<file path="config.mk">
export PLATFORM = ihp-sg13g2
export DESIGN_NAME = instr_issue_queue
export DESIGN_NICKNAME = d
export VERILOG_FILES = /design/src/rtl/instr_issue_queue.sv
export SDC_FILE = /design/constraint.sdc
export NUM_CORES = 1
export LEC_CHECK = 0
export BUFFER_PORTS_ARGS = -buffer_cell sg13g2_buf_2
export CORE_ASPECT_RATIO = 1.4
export CORE_MARGIN = 20
export CORE_UTILIZATION = 60
export DETAILED_ROUTE_END_ITERATION = 6
export PLACE_DENSITY = 0.84
export SYNTH_ARGS = -nofsm -noshare
export SYNTH_HDL_FRONTEND = slang
export SYNTH_SLANG_ARGS = --single-unit
</file>
<file path="constraint.sdc">
create_clock -name clk -period 3.2 [get_ports clk]
set_input_delay 0.16 -clock clk [delete_from_list [all_inputs] [get_ports clk]]
set_output_delay 0.16 -clock clk [all_outputs]
set_load 0.005 [all_outputs]
</file>
<file path="src/rtl/instr_issue_queue.sv">
// instr_issue_queue: assembles byte-serial host stream (high byte first) into 16-bit words,
// buffers them in a DEPTH-entry FIFO and issues one word per cycle with a one-cycle strobe.
// Optional build macro NOP_SKIP_EN: drop assembled words with opcode 4'h0..4'h8.
module instr_issue_queue #(
    parameter int DEPTH = 4,
    parameter int CNT_W = 8
) (
    input  logic                     clk,
    input  logic                     rst_n,
    input  logic [7:0]               byte_in,
    input  logic                     byte_valid,
    output logic                     byte_ready,
    input  logic                     flush,
    input  logic                     hold,
    output logic [15:0]              instr_out,
    output logic                     instr_ena,
    output logic [$clog2(DEPTH):0]   fifo_count,
    output logic [CNT_W-1:0]         issued_cnt,
    output logic                     drop_err
);
    localparam int AW = $clog2(DEPTH);
    localparam logic [AW:0] FULL = (AW+1)'(DEPTH);

    typedef enum logic {WAIT_HI, WAIT_LO} state_t;

    state_t          state;
    logic [7:0]      hi_byte;
    logic [15:0]     mem [DEPTH];
    logic [AW-1:0]   wr_ptr;
    logic [AW-1:0]   rd_ptr;
    logic            accept;
    logic            wr_en;
    logic            pop;
    logic            keep;

`ifdef NOP_SKIP_EN
    assign keep = hi_byte[7:4] > 4'h8;
`else
    assign keep = 1'b1;
`endif

    // WAIT_LO never stalls: its FIFO slot was already guaranteed when the high byte was taken
    always_comb begin
        byte_ready = !flush && (state == WAIT_LO || fifo_count < FULL);
        accept     = byte_valid && byte_ready;
        wr_en      = accept && state == WAIT_LO && keep;
        pop        = fifo_count != '0 && !hold && !flush;
    end

    // FIFO storage carries no reset; validity is tracked by fifo_count
    always_ff @(posedge clk) begin
        if (wr_en) mem[wr_ptr] <= {hi_byte, byte_in};
    end

    // assembler, FIFO pointers, registered issue stage and status
    always_ff @(posedge clk or negedge rst_n) begin
        if (!rst_n) begin
            state      <= WAIT_HI;
            hi_byte    <= '0;
            wr_ptr     <= '0;
            rd_ptr     <= '0;
            fifo_count <= '0;
            instr_out  <= '0;
            instr_ena  <= 1'b0;
            issued_cnt <= '0;
            drop_err   <= 1'b0;
        end else if (flush) begin
            state      <= WAIT_HI;
            wr_ptr     <= '0;
            rd_ptr     <= '0;
            fifo_count <= '0;
            instr_out  <= '0;
            instr_ena  <= 1'b0;
            issued_cnt <= '0;
            drop_err   <= 1'b0;
        end else begin
            if (accept) state <= (state == WAIT_HI) ? WAIT_LO : WAIT_HI;
            if (accept && state == WAIT_HI) hi_byte <= byte_in;
            if (wr_en) wr_ptr <= wr_ptr + AW'(1);
            if (pop) rd_ptr <= rd_ptr + AW'(1);
            fifo_count <= fifo_count + (AW+1)'(wr_en) - (AW+1)'(pop);
            instr_out  <= pop ? mem[rd_ptr] : 16'h0000;
            instr_ena  <= pop;
            if (pop) issued_cnt <= issued_cnt + CNT_W'(1);
            if (byte_valid && !byte_ready) drop_err <= 1'b1;
        end
    end
endmodule

</file>
=== Yosys cells after proc, flatten, opt, wreduce, memory -nomap -nowiden ===
Memories as Yosys holds them, arrays and structs flattened.
Cells that the tools add are included.

* RAM bits: 64
* Bits in registers: 42
* Memories: 1
* Bits of input ports: 13

* Reduce and logical (&&, ||, !) cells: 17
* Mux-type cells: 17
* Add/subtract/negate cells: 5
* Bitwise operators: 2
* Magnitude comparators: 1

{| class="wikitable"
|+ Memory list
! memory !! words !! bits a word !! read ports !! clocked after memory_dff !! wr ports !! RTL line !! source
|-
| mem || 4 || 16 || 1 || 0 || 1 || 28 || <nowiki>logic [15:0] mem [DEPTH];</nowiki>
|}

{| class="wikitable"
|+ Operators with widths
! cell !! count
|-
| $mux 16 || 2
|-
| $mux 8 || 2
|-
| $add 8x1->8 const B || 1
|-
| $mux 1 || 8
|-
| $mux 2 || 4
|-
| $reduce_bool 2->1 || 4
|-
| $logic_and 1x1->1 || 7
|-
| $add 2x1->2 const B || 2
|-
| $add 3x1->3 || 1
|-
| $logic_not 1->1 || 3
|-
| $lt 3x3->1 const B || 1
|-
| $mux 3 || 1
|-
| $reduce_bool 3->1 || 1
|-
| $sub 3x1->3 || 1
|-
| $not 1->1 || 2
|-
| $reduce_and 2->1 || 1
|-
| $logic_or 1x1->1 || 1
|}

=== Logic depth before layout (Yosys ltp) ===
Gate-level depths: netlist of run 1.

* Word-level depth: 8
* Depth in mapped cells: 6
* Gate-level depth less buffers: 4

=== Least setup slack after synthesis of run 1 ===
Ideal clock, no wire load.

* Kind: flip-flop to flip-flop
* From: register state
* To: memory mem[0][10]
* Required time: 3.078 ns
* Stages on the path, launching flop included: 5
* Period minus slack after synthesis: 1.171 ns
* Slack: 2.029 ns
* Data arrival time: 1.049 ns
* Cells stage by stage: dfrbpq_1 > nand2_2 > nor4_2 > buf_8 > mux2_1

* Longest elaborated chain between the ends: 6

{| class="wikitable"
|+ RTL lines
! what !! RTL line !! source
|-
| start, declared || 26 || <nowiki>state_t state;</nowiki>
|-
| start signal, assigned || 77 || <nowiki>if (accept) state <= (state == WAIT_HI) ? WAIT_LO : WAIT_HI;</nowiki>
|-
| $logic_or 1x1->1 || 44 || <nowiki>byte_ready = !flush && (state == WAIT_LO || fifo_count < FULL);</nowiki>
|-
| $logic_and 1x1->1 || 44 ||
|-
| $logic_and 1x1->1 || 45 || <nowiki>accept = byte_valid && byte_ready;</nowiki>
|-
| $logic_and 1x1->1 * || 46 || <nowiki>wr_en = accept && state == WAIT_LO && keep;</nowiki>
|-
| $mux 1 * || 52 || <nowiki>if (wr_en) mem[wr_ptr] <= {hi_byte, byte_in};</nowiki>
|-
| $mux 1 (not written as such) * || 52 ||
|-
| end, declared || 28 ||
|}

Every way passes the cells marked *; elsewhere a longest branch is shown, timed or not.

=== Worst setup path after layout of run 1 ===
* From: register state
* To: memory mem[0][5]

The elaborated chain is that of the path after synthesis.

==> impl_metrics.py, run 1 <==
metrics = {
    "route": {
        "drtAntennaViolNets": 0,
        "drc": 0,
        "first_pass_iters": 4,
        "viasPerCell": 5.87,
        "wl_metal3_mm": 4.80,
        "routedWlPerCell_um": 27.5,
        "drt-metal2-wl_mm": 7.18,
        "drt-total-wl_mm": 12.1,
        "wl_metal4_um": 97,
        "via_count": 2575,
        "drt-initial-drc-count": 151,
    },
    "sta": {
        "report.final.setup_viol": 0,
        "hold_slack_ps": 45.3,
        "rsz0062_at_grt": "false",
        "slew-limit-headroom_pct": 85.8,
        "period_share_pct": 48.2,
        "fmax_mhz": 648,
        "hold_viol": 0,
        "drv_fanout": 1,
        "timing.final.crit_period_ps": 1540,
        "fin_setup_tns_ps": 0,
        "maxSlewViolCount": 0,
        "fin_skew_ps": 5.77,
        "worstMarginPinSlew_ps": 355,
    },
    "setup_path": {
        "cp_cell_sequence": "nand2_2 > nor4_2 > buf_1 > buf_1 > mux2_2",
        "crit_family": "buffers and inverters",
        "critPathLaunchType": "flip-flop",
        "arrival_ps": 1770,
        "critPathKind": "reg -> reg",
        "cp_slowest_cell": "buf_1",
        "end_kind": "flip-flop",
        "worstPathMaxFanout": 8,
        "path_buf_inv": 2,
        "required_ps": 3430,
        "max_stage_delay_ps": 320,
        "cp_common_cell": "buf_1",
    },
    "cts": {
        "cts_tree": "done",
        "post_cts.repair.setup_buffers": 0,
        "clock_latency_ps": 340,
        "postCtsHoldBufs": 0,
        "cts-root-buf": "buf_4",
        "clk_path_buf_depth": 2,
        "cts.sinks": 106,
        "cts_buffers": 17,
        "ctsResizeCount": 0,
        "htree_levels": 4,
        "cts.clk_slew.worst_paths_ps": 40,
    },
    "die": {
        "io_pins": 43,
        "core_area_mm2": 0.0135,
        "die-area_mm2": 0.0249,
        "num_rows": 36,
        "initial_core_util_pct": 61.6,
        "taps": 0,
        "die_w_um": 139,
        "die-height_um": 179,
    },
    "finish": {
        "n_fill_cell": 573,
        "seq_area_mm2": 0.00519,
        "n_antenna_cell": 0,
        "drive_gt1_share_pct": 20.3,
        "final_common_cell": "dfrbpq_1",
        "multi_input_area_mm2": 0.00288,
        "area_delta_synth_final_pct": 15.3,
        "nets": 448,
        "layout_common_cells": "dfrbpq_1, tiehi, mux2_1",
    },
    "flow_run": {
        "drv_cap": 0,
    },
    "hold_path": {
        "worstHoldPathType": "in -> async",
    },
    "synth": {
        "synth.top_cell.area_share_pct": 62.7,
        "synth_seq_area_share_pct": 62.7,
        "ys_types": 35,
        "yosys_register_bits": 106,
        "yosys_warnings": 1,
        "ys.flop_type": "dfrbpq_1",
        "postSynthAreaPerCell_um2": 27.6,
        "syn-cell-area_mm2": 0.00828,
        "synth_top_area_cell": "dfrbpq_1",
        "synth_area_leaders": "dfrbpq_1, mux2_1, mux4_1",
        "syn-instance-count": 300,
    },
    "power_and_ir_drop": {
        "p_per_area_mw_per_mm2": 318,
        "irDropWorstVdd_mv": 2.51,
        "power.leakage_nw": 302,
    },
    "grt": {
        "antenna_found_initial": 0,
        "grt_pass1_vias": 2846,
        "grt_max_degree": 17,
        "grt_first_pass_wirelength_mm": 19.2,
        "grt_overflow": 0,
        "grtUsageTotal_pct": 7.04,
    },
    "outcome": {
        "violations": "fanout limit",
        "status": "finished, violations left",
    },
    "placed_design": {
        "place.gp.congestion": 0.488,
        "dp_hpwl_mm": 9.28,
        "io_buffer_count": 42,
    },
}
cell usage after synthesis (all sizes together) (4+ instances only):
master  number
nor2        16
xnor2       10
nor4         8
buf         14
dfrbpq     106
and2        17
nand3        6
mux4        16
mux2        72
inv          4
per-layer routing:
layer,share of wire (%),track usage [%]
Metal5,0,0
Metal2,59,19.4
Metal4,0.80,0.0574
Metal3,40,9.98
report_power, final:
part           internal, W  switching [W]  total [W]
combinational     0.000179      0.0000838   0.000263
sequential         0.00202      0.0000762    0.00209
clock             0.000383       0.000300   0.000683
total              0.00258       0.000460    0.00304
cells by family (layout without fill, tap and decap cells):
group / count (synthesis) / in the layout / share of synthesized area (%)
and+or+nand+nor: 66 / 66 / 7.97
muxes: 88 / 88 / 23.7
xor gates and xnor gates: 11 / 11 / 1.93
other: 1 / 64 / 0.0876
AOI/OAI and AO/OA: 10 / 10 / 1.27
DFF: 106 / 106 / 62.7
buffers and inverters: 18 / 94 / 2.41
metrics by stage:
| stage | utilization (%) | setup slack (ps) | power (W) | instances | cell area [um2] |
|---|---|---|---|---|---|
| after floorplan | - | 2030 | 0.00229 | 363 | 8740 |
| after global placement | 67.8 | 1700 | 0.00236 | 416 | 9130 |
| after detailed placement | 67.8 | 1650 | 0.00238 | 416 | 9130 |
| after CTS | 71.0 | 1660 | 0.00305 | 439 | 9550 |
| after global routing | 71.0 | 1580 | 0.00313 | 439 | 9550 |
| final | 71.0 | 1660 | 0.00304 | 439 | 9550 |
flip-flops by register name, summed over array words and instances (netlist names):
name        flops
hi_byte         8
rd_ptr          2
state           1
fifo_count      3
instr_ena       1
drop_err        1
issued_cnt      8
instr_out      16
mem            64
wr_ptr          2
layout make-up:
type	count	area share, %
clock buffer	17	4.10
clock inverter	6	0.342
inverter	4	0.228
multi-input combinational	175	30.2
sequential	106	54.4
tie	64	4.86
timing repair buffer	67	5.89
path summary, 6_finish.rpt:
| check | startpoint | end | slack, ps | depth (start not counted) |
|---|---|---|---|---|
| hold / removal | rst_n | fifo_count[1]$_DFF_PN0_ | 50 | 1 |
| max in group asynchronous | rst_n | hi_byte[0]$_DFFE_PN0P_ | 2540 | 3 |
| hold reg to reg | drop_err$_DFFE_PN0P_ | drop_err$_DFFE_PN0P_ | 320 | 2 |
| min in group clk | byte_in[7] | mem[1][7]$_DFFE_PP_ | 50 | 2 |
| setup reg to reg | state$_DFFE_PN0P_ | mem[0][5]$_DFFE_PP_ | 1660 | 5 |
| setup / recovery | state$_DFFE_PN0P_ | mem[0][5]$_DFFE_PP_ | 1660 | 5 |
No activity file was read; power rests on OpenSTA's default activity.
==> run 2: changes to the inputs <==
Settings changed: ABC_AREA from default to 1, CORE_UTILIZATION 60 to 53, PLACE_DENSITY 0.84 to 0.78.
Clock period 3.2 ns to 1.4 ns, I/O delays scaled along.
==> run 2 against run 1 <==
The flow still finishes with violations (fanout limit). Global-route usage grew 0.26 points. Cell count up 47%. Hold slack worse by 14 ps. Utilization shrank 3.6 points. Critical endpoint is now mem[2][12]$_DFFE_PP_. Largest cell class unchanged. Highest routed layer unchanged.
==> impl_metrics.py, run 2 <==
metrics = {
    "setup_path": {
        "path_buf_inv": 4,
        "crit_family": "buffers and inverters",
        "cp_slowest_cell": "dlygate4sd3_1",
        "worstPathMaxFanout": 8,
        "arrival_ps": 1400,
        "end_kind": "flip-flop",
        "critPathLaunchType": "input port",
        "critPathKind": "in -> reg",
        "max_stage_delay_ps": 350,
        "required_ps": 1560,
        "cp_cell_sequence": "dlygate4sd3_1 > buf_2 > nand2_2 > nor2_2 > nand3_1 > buf_4 > buf_1 > o21ai_1",
    },
    "synth": {
        "synth.top_cell.area_share_pct": 61.6,
        "ys.flop_type": "dfrbpq_1",
        "yosys.area_share.simple_pct": 17.5,
        "synth_seq_area_share_pct": 61.6,
        "syn-instance-count": 492,
        "ys_types": 23,
        "postSynthAreaPerCell_um2": 17.1,
        "synth_commonest_cells": "dfrbpq_1, o21ai_1, nand2_1",
        "syn-cell-area_mm2": 0.00843,
        "synth_area_leaders": "dfrbpq_1, o21ai_1, nand2_1",
        "yosys_warnings": 1,
        "synthMuxAreaShare_pct": 0,
        "synth-compound-area-share_pct": 14.2,
        "synth_top_area_cell": "dfrbpq_1",
        "synth_most_common_cell": "dfrbpq_1",
        "synth_comb_area_leader": "simple AND/OR/NAND/NOR gates",
        "synth_xor_area_share_pct": 0.517,
        "yosys_register_bits": 106,
    },
    "finish": {
        "final_common_cell": "dfrbpq_1",
        "fin_area_mm2": 0.0103,
        "multi_input_area_mm2": 0.00271,
        "nets": 655,
        "seq_area_mm2": 0.00519,
        "largest_reg_flops": 64,
        "drive_gt1_share_pct": 13.3,
        "final_cells": 646,
        "layout_common_cells": "dfrbpq_1, o21ai_1, nand2_1",
        "n_fill_cell": 734,
        "area_delta_synth_final_pct": 21.8,
        "regMostFlops": "mem",
        "n_antenna_cell": 0,
        "reg_top3": "mem x64, instr_out x16",
    },
    "sta": {
        "hold_viol": 0,
        "maxSlewViolCount": 0,
        "fmax_mhz": 810,
        "period_share_pct": 88.2,
        "fin_setup_tns_ps": 0,
        "fin_skew_ps": 6.78,
        "report.final.setup_viol": 0,
        "drv_fanout": 1,
        "slew-limit-headroom_pct": 85.8,
        "timing.final.crit_period_ps": 1230,
        "rsz0062_at_grt": "false",
        "worstMarginPinSlew_ps": 357,
        "hold_slack_ps": 31.7,
    },
    "grt": {
        "grtUsagemetal3_pct": 10.7,
        "grtUsageTotal_pct": 7.29,
        "antenna_found_initial": 0,
        "busiest_layer": "Metal2",
        "grt_max_degree": 17,
        "grt_first_pass_wirelength_mm": 22.9,
        "use_metal4_pct": 0,
        "use_metal2_pct": 19.5,
        "grt_overflow": 0,
        "grt_pass1_vias": 3698,
    },
    "route": {
        "drt-initial-drc-count": 194,
        "drc": 0,
        "first_pass_iters": 4,
        "via_count": 3755,
        "drt-total-wl_mm": 14.4,
        "drtAntennaViolNets": 0,
        "routedWlPerCell_um": 22.3,
        "viasPerCell": 5.81,
    },
    "cts": {
        "htree_levels": 4,
        "ctsResizeCount": 0,
        "cts_buffers": 17,
        "clk_path_buf_depth": 2,
        "clock_latency_ps": 300,
        "cts.clk_slew.worst_paths_ps": 30,
        "postCtsHoldBufs": 2,
        "cts-root-buf": "buf_8",
        "post_cts.repair.setup_buffers": 0,
        "cts.sinks": 106,
        "cts_tree": "done",
    },
    "power_and_ir_drop": {
        "pwr-share-comb_pct": 14.4,
        "p_per_area_mw_per_mm2": 879,
        "power_frac_seq_pct": 57.1,
        "p_clk_share_pct": 28.5,
        "sw_frac_of_total_pct": 20.1,
        "p_int_w": 0.00720,
        "p_sw_w": 0.00181,
        "finalPower_w": 0.00902,
        "power.leakage_nw": 374,
        "irDropWorstVdd_mv": 7.84,
    },
    "die": {
        "die-area_mm2": 0.0277,
        "die-height_um": 189,
        "taps": 0,
        "num_rows": 38,
        "die_w_um": 147,
        "io_pins": 43,
        "initial_core_util_pct": 55.3,
        "core_area_mm2": 0.0152,
    },
    "placed_design": {
        "placement.cell_area_mm2": 0.00945,
        "dp_cells": 621,
        "io_buffer_count": 42,
        "place.gp.congestion": 0.500,
        "dp_hpwl_mm": 10.6,
    },
    "outcome": {
        "violations": "fanout limit",
        "status": "finished, violations left",
    },
    "flow_run": {
        "drv_cap": 0,
    },
    "hold_path": {
        "worstHoldPathType": "in -> async",
    },
}
## run 2: cell types whose count changed after synthesis, moves of 17 or more
cell      delta
nand2b_1    +33
a21oi_1     +38
inv_1       +39
o21ai_1     +86
nand3_1     +24
mux2_1      -48
mux2_2      -24
nand2_1     +76
and2_1      -17
## run 2: metal layers
metal / routed length (um) / vias up
Metal4: 264 / 0
Metal2: 8260 / 1748
Metal5: 0 / -
Metal3: 5890 / 66
Metal1: - / 1941
## run 2: logic make-up after synthesis
family	Yosys count
AO/OA/AOI/OAI	131
XOR/XNOR	3
other	1
buffers and inverters	76
AND/OR/NAND/NOR	175
flip-flops	106
## run 2: path summary, 6_finish.rpt
kind | start | to | slack (ps) | depth (start not counted)
worst max-delay path | byte_valid | mem[2][12]$_DFFE_PP_ | 170 | 8
worst min-delay path | rst_n | instr_out[4]$_DFF_PN0_ | 30 | 1
worst max register to register | state$_DFFE_PN0P_ | mem[2][12]$_DFFE_PP_ | 190 | 6
worst min register to register | mem[2][15]$_DFFE_PP_ | mem[2][15]$_DFFE_PP_ | 290 | 2
max in group asynchronous | rst_n | instr_out[6]$_DFF_PN0_ | 910 | 3
min in group clk | byte_in[0] | mem[0][0]$_DFFE_PP_ | 40 | 3
## run 2: cell type report
type | instances | share of cell area (%)
clock buffer | 17 | 7.30
clock inverter | 6 | 0.318
inverter | 45 | 2.42
multi-input combinational | 309 | 26.4
sequential | 106 | 50.6
tie | 64 | 4.53
timing repair buffer | 99 | 8.38
## run 2: power groups by stage
stage	clock network (W)	registers (W)	logic (W)
2_1_floorplan	0	0.00511	0.000901
3_3_place_gp	0	0.00516	0.00123
3_5_place_dp	0	0.00518	0.00127
4_1_cts	0.00261	0.00515	0.00129
5_1_grt	0.00271	0.00518	0.00144
6_report	0.00257	0.00515	0.00130
## run 2: metrics by stage
| step | setup slack (ps) | util, % |
|---|---|---|
| 2_1_floorplan | 445 | - |
| 3_3_place_gp | 294 | 62.0 |
| 3_5_place_dp | 176 | 62.0 |
| 4_1_cts | 169 | 67.3 |
| 5_1_grt | 57.7 | 67.3 |
| 6_report | 165 | 67.3 |
==> run 3: changes to the inputs <==
Settings changed: ABC_CLOCK_PERIOD_IN_PS from default to 1400, BUFFER_PORTS_ARGS -buffer_cell sg13g2_buf_2 to -buffer_cell sg13g2_buf_4.
==> run 3 against run 2 <==
The flow still finishes with violations (fanout limit). Maximum frequency increased by 2.9%. Clock power about the same. Combinational power increased by 4%. Sequential power about the same. Wire length increased by 0.99%. Worst setup slack improved by 35 ps.
==> impl_metrics.py, run 3 (synthesis results as in run 2) <==
metrics = {
    "grt": {
        "use_metal4_pct": 0.115,
        "grtUsageTotal_pct": 7.35,
        "grt_pass1_vias": 3679,
        "use_metal2_pct": 19.8,
        "antenna_found_initial": 0,
        "grt_max_degree": 17,
        "grtUsagemetal3_pct": 10.6,
        "busiest_layer": "Metal2",
        "grt_overflow": 0,
        "grt_first_pass_wirelength_mm": 23.2,
    },
    "placed_design": {
        "io_buffer_count": 42,
        "dp_hpwl_mm": 10.8,
        "dp_slack_ps": 265,
        "place.gp.congestion": 0.501,
        "dp_cells": 616,
    },
    "route": {
        "drt-total-wl_mm": 14.5,
        "drc": 0,
        "routedWlPerCell_um": 22.6,
        "via_count": 3715,
        "first_pass_iters": 4,
        "viasPerCell": 5.78,
        "drt-initial-drc-count": 226,
        "drtAntennaViolNets": 0,
    },
    "die": {
        "num_rows": 38,
        "core_area_mm2": 0.0152,
        "io_pins": 43,
        "die-height_um": 189,
        "taps": 0,
        "initial_core_util_pct": 55.3,
        "die_w_um": 147,
        "die-area_mm2": 0.0277,
    },
    "sta": {
        "rsz0062_at_grt": "false",
        "period_share_pct": 85.7,
        "timing.final.crit_period_ps": 1200,
        "fin_skew_ps": 7.03,
        "maxSlewViolCount": 0,
        "slew-limit-headroom_pct": 86.9,
        "drv_fanout": 1,
        "hold_viol": 0,
        "worstMarginPinSlew_ps": 329,
        "report.final.setup_viol": 0,
        "fin_setup_tns_ps": 0,
        "finalWorstSetupSlack_ps": 200,
        "fmax_mhz": 833,
    },
    "finish": {
        "nets": 652,
        "final_cells": 643,
        "layout_common_cells": "dfrbpq_1, o21ai_1, nand2_1",
        "regMostFlops": "mem",
        "area_delta_synth_final_pct": 24.0,
        "n_fill_cell": 692,
        "largest_reg_flops": 64,
        "reg_top3": "mem x64, instr_out x16",
        "n_antenna_cell": 0,
        "drive_gt1_share_pct": 12.0,
        "final_common_cell": "dfrbpq_1",
    },
    "cts": {
        "ctsResizeCount": 0,
        "cts-root-buf": "buf_8",
        "clock_latency_ps": 300,
        "cts.clk_slew.worst_paths_ps": 30,
        "cts_tree": "done",
        "clk_path_buf_depth": 2,
        "htree_levels": 4,
        "cts.sinks": 106,
        "cts_buffers": 17,
    },
    "power_and_ir_drop": {
        "power.leakage_nw": 375,
        "p_int_w": 0.00726,
        "p_clk_share_pct": 28.3,
        "pwr-share-comb_pct": 14.9,
        "p_per_area_mw_per_mm2": 868,
        "p_sw_w": 0.00181,
        "irDropWorstVdd_mv": 7.74,
        "sw_frac_of_total_pct": 20.0,
        "power_frac_seq_pct": 56.8,
    },
    "outcome": {
        "violations": "fanout limit",
        "status": "finished, violations left",
    },
    "setup_path": {
        "critPathLaunchType": "input port",
        "arrival_ps": 1360,
        "critPathKind": "in -> reg",
        "end_kind": "flip-flop",
        "worstPathMaxFanout": 7,
        "required_ps": 1560,
    },
    "flow_run": {
        "drv_cap": 0,
    },
    "hold_path": {
        "worstHoldPathType": "in -> reg",
    },
}
[run 3: cell types whose count changed in the layout (fill, tap and decap cells not counted), sizes merged]
cell	before	now
buf	114	109
dlygate4sd3	2	4
[run 3: repair_timing]
item | CTS | global route
hold endpoints to repair | 3 | 1
endpoints found under the setup margin | 0 | 0
setup buffers | 0 | 0
hold buffers | 3 | 1
[run 3: layout make-up]
cell class                 instances  area [um2]  share of cell area [%]
timing repair buffer              96        1050                    10.0
sequential                       106        5190                    49.7
clock buffer                      17         749                    7.17
clock inverter                     6        32.7                   0.313
inverter                          45         249                    2.38
tie                               64         464                    4.45
multi-input combinational        309        2710                    26.0
[run 3: critical path, cell delays in order]
cell and delay, ps:
dlygate4sd3_1 350, buf_4 100, nand2_2 80, nor2_2 110, nand3_1 160, buf_1 200, buf_1 170, o21ai_1 110
[run 3: path summary, 6_finish.rpt]
check	from	end	slack, ps	depth (start not counted)
max in group asynchronous	rst_n	instr_out[2]$_DFF_PN0_	610	4
worst min-delay path	byte_in[5]	mem[2][5]$_DFFE_PP_	30	3
worst max register to register	state$_DFFE_PN0P_	mem[2][8]$_DFFE_PP_	220	6
min in group asynchronous	rst_n	issued_cnt[4]$_DFFE_PN0P_	370	2
worst min register to register	mem[0][15]$_DFFE_PP_	mem[0][15]$_DFFE_PP_	290	2
worst max-delay path	byte_valid	mem[2][8]$_DFFE_PP_	200	8
[run 3: metrics by stage]
stage,util (%),area [um2],total power (W),hold slack [ps]
detailed placement,63.0,9600,0.00649,227
global route,68.6,10400,0.00939,17.2
finish,68.6,10400,0.00907,34.3
global placement,63.0,9600,0.00643,224
CTS,68.5,10400,0.00910,3.54
floorplan,-,8890,0.00601,167
[run 3: power groups by stage]
stage / logic [W] / clock network, W / registers, W
2_1_floorplan: 0.000901 / 0 / 0.00511
3_3_place_gp: 0.00126 / 0 / 0.00517
5_1_grt: 0.00150 / 0.00270 / 0.00519
4_1_cts: 0.00134 / 0.00261 / 0.00515
3_5_place_dp: 0.00131 / 0 / 0.00518
6_report: 0.00135 / 0.00257 / 0.00515
[run 3: per-layer routing]
| metal | routed length (um) | share of wire, % |
|---|---|---|
| Metal2 | 8280 | 57 |
| Metal3 | 5890 | 40 |
| Metal4 | 386 | 2.7 |
| Metal5 | 0 | 0 |
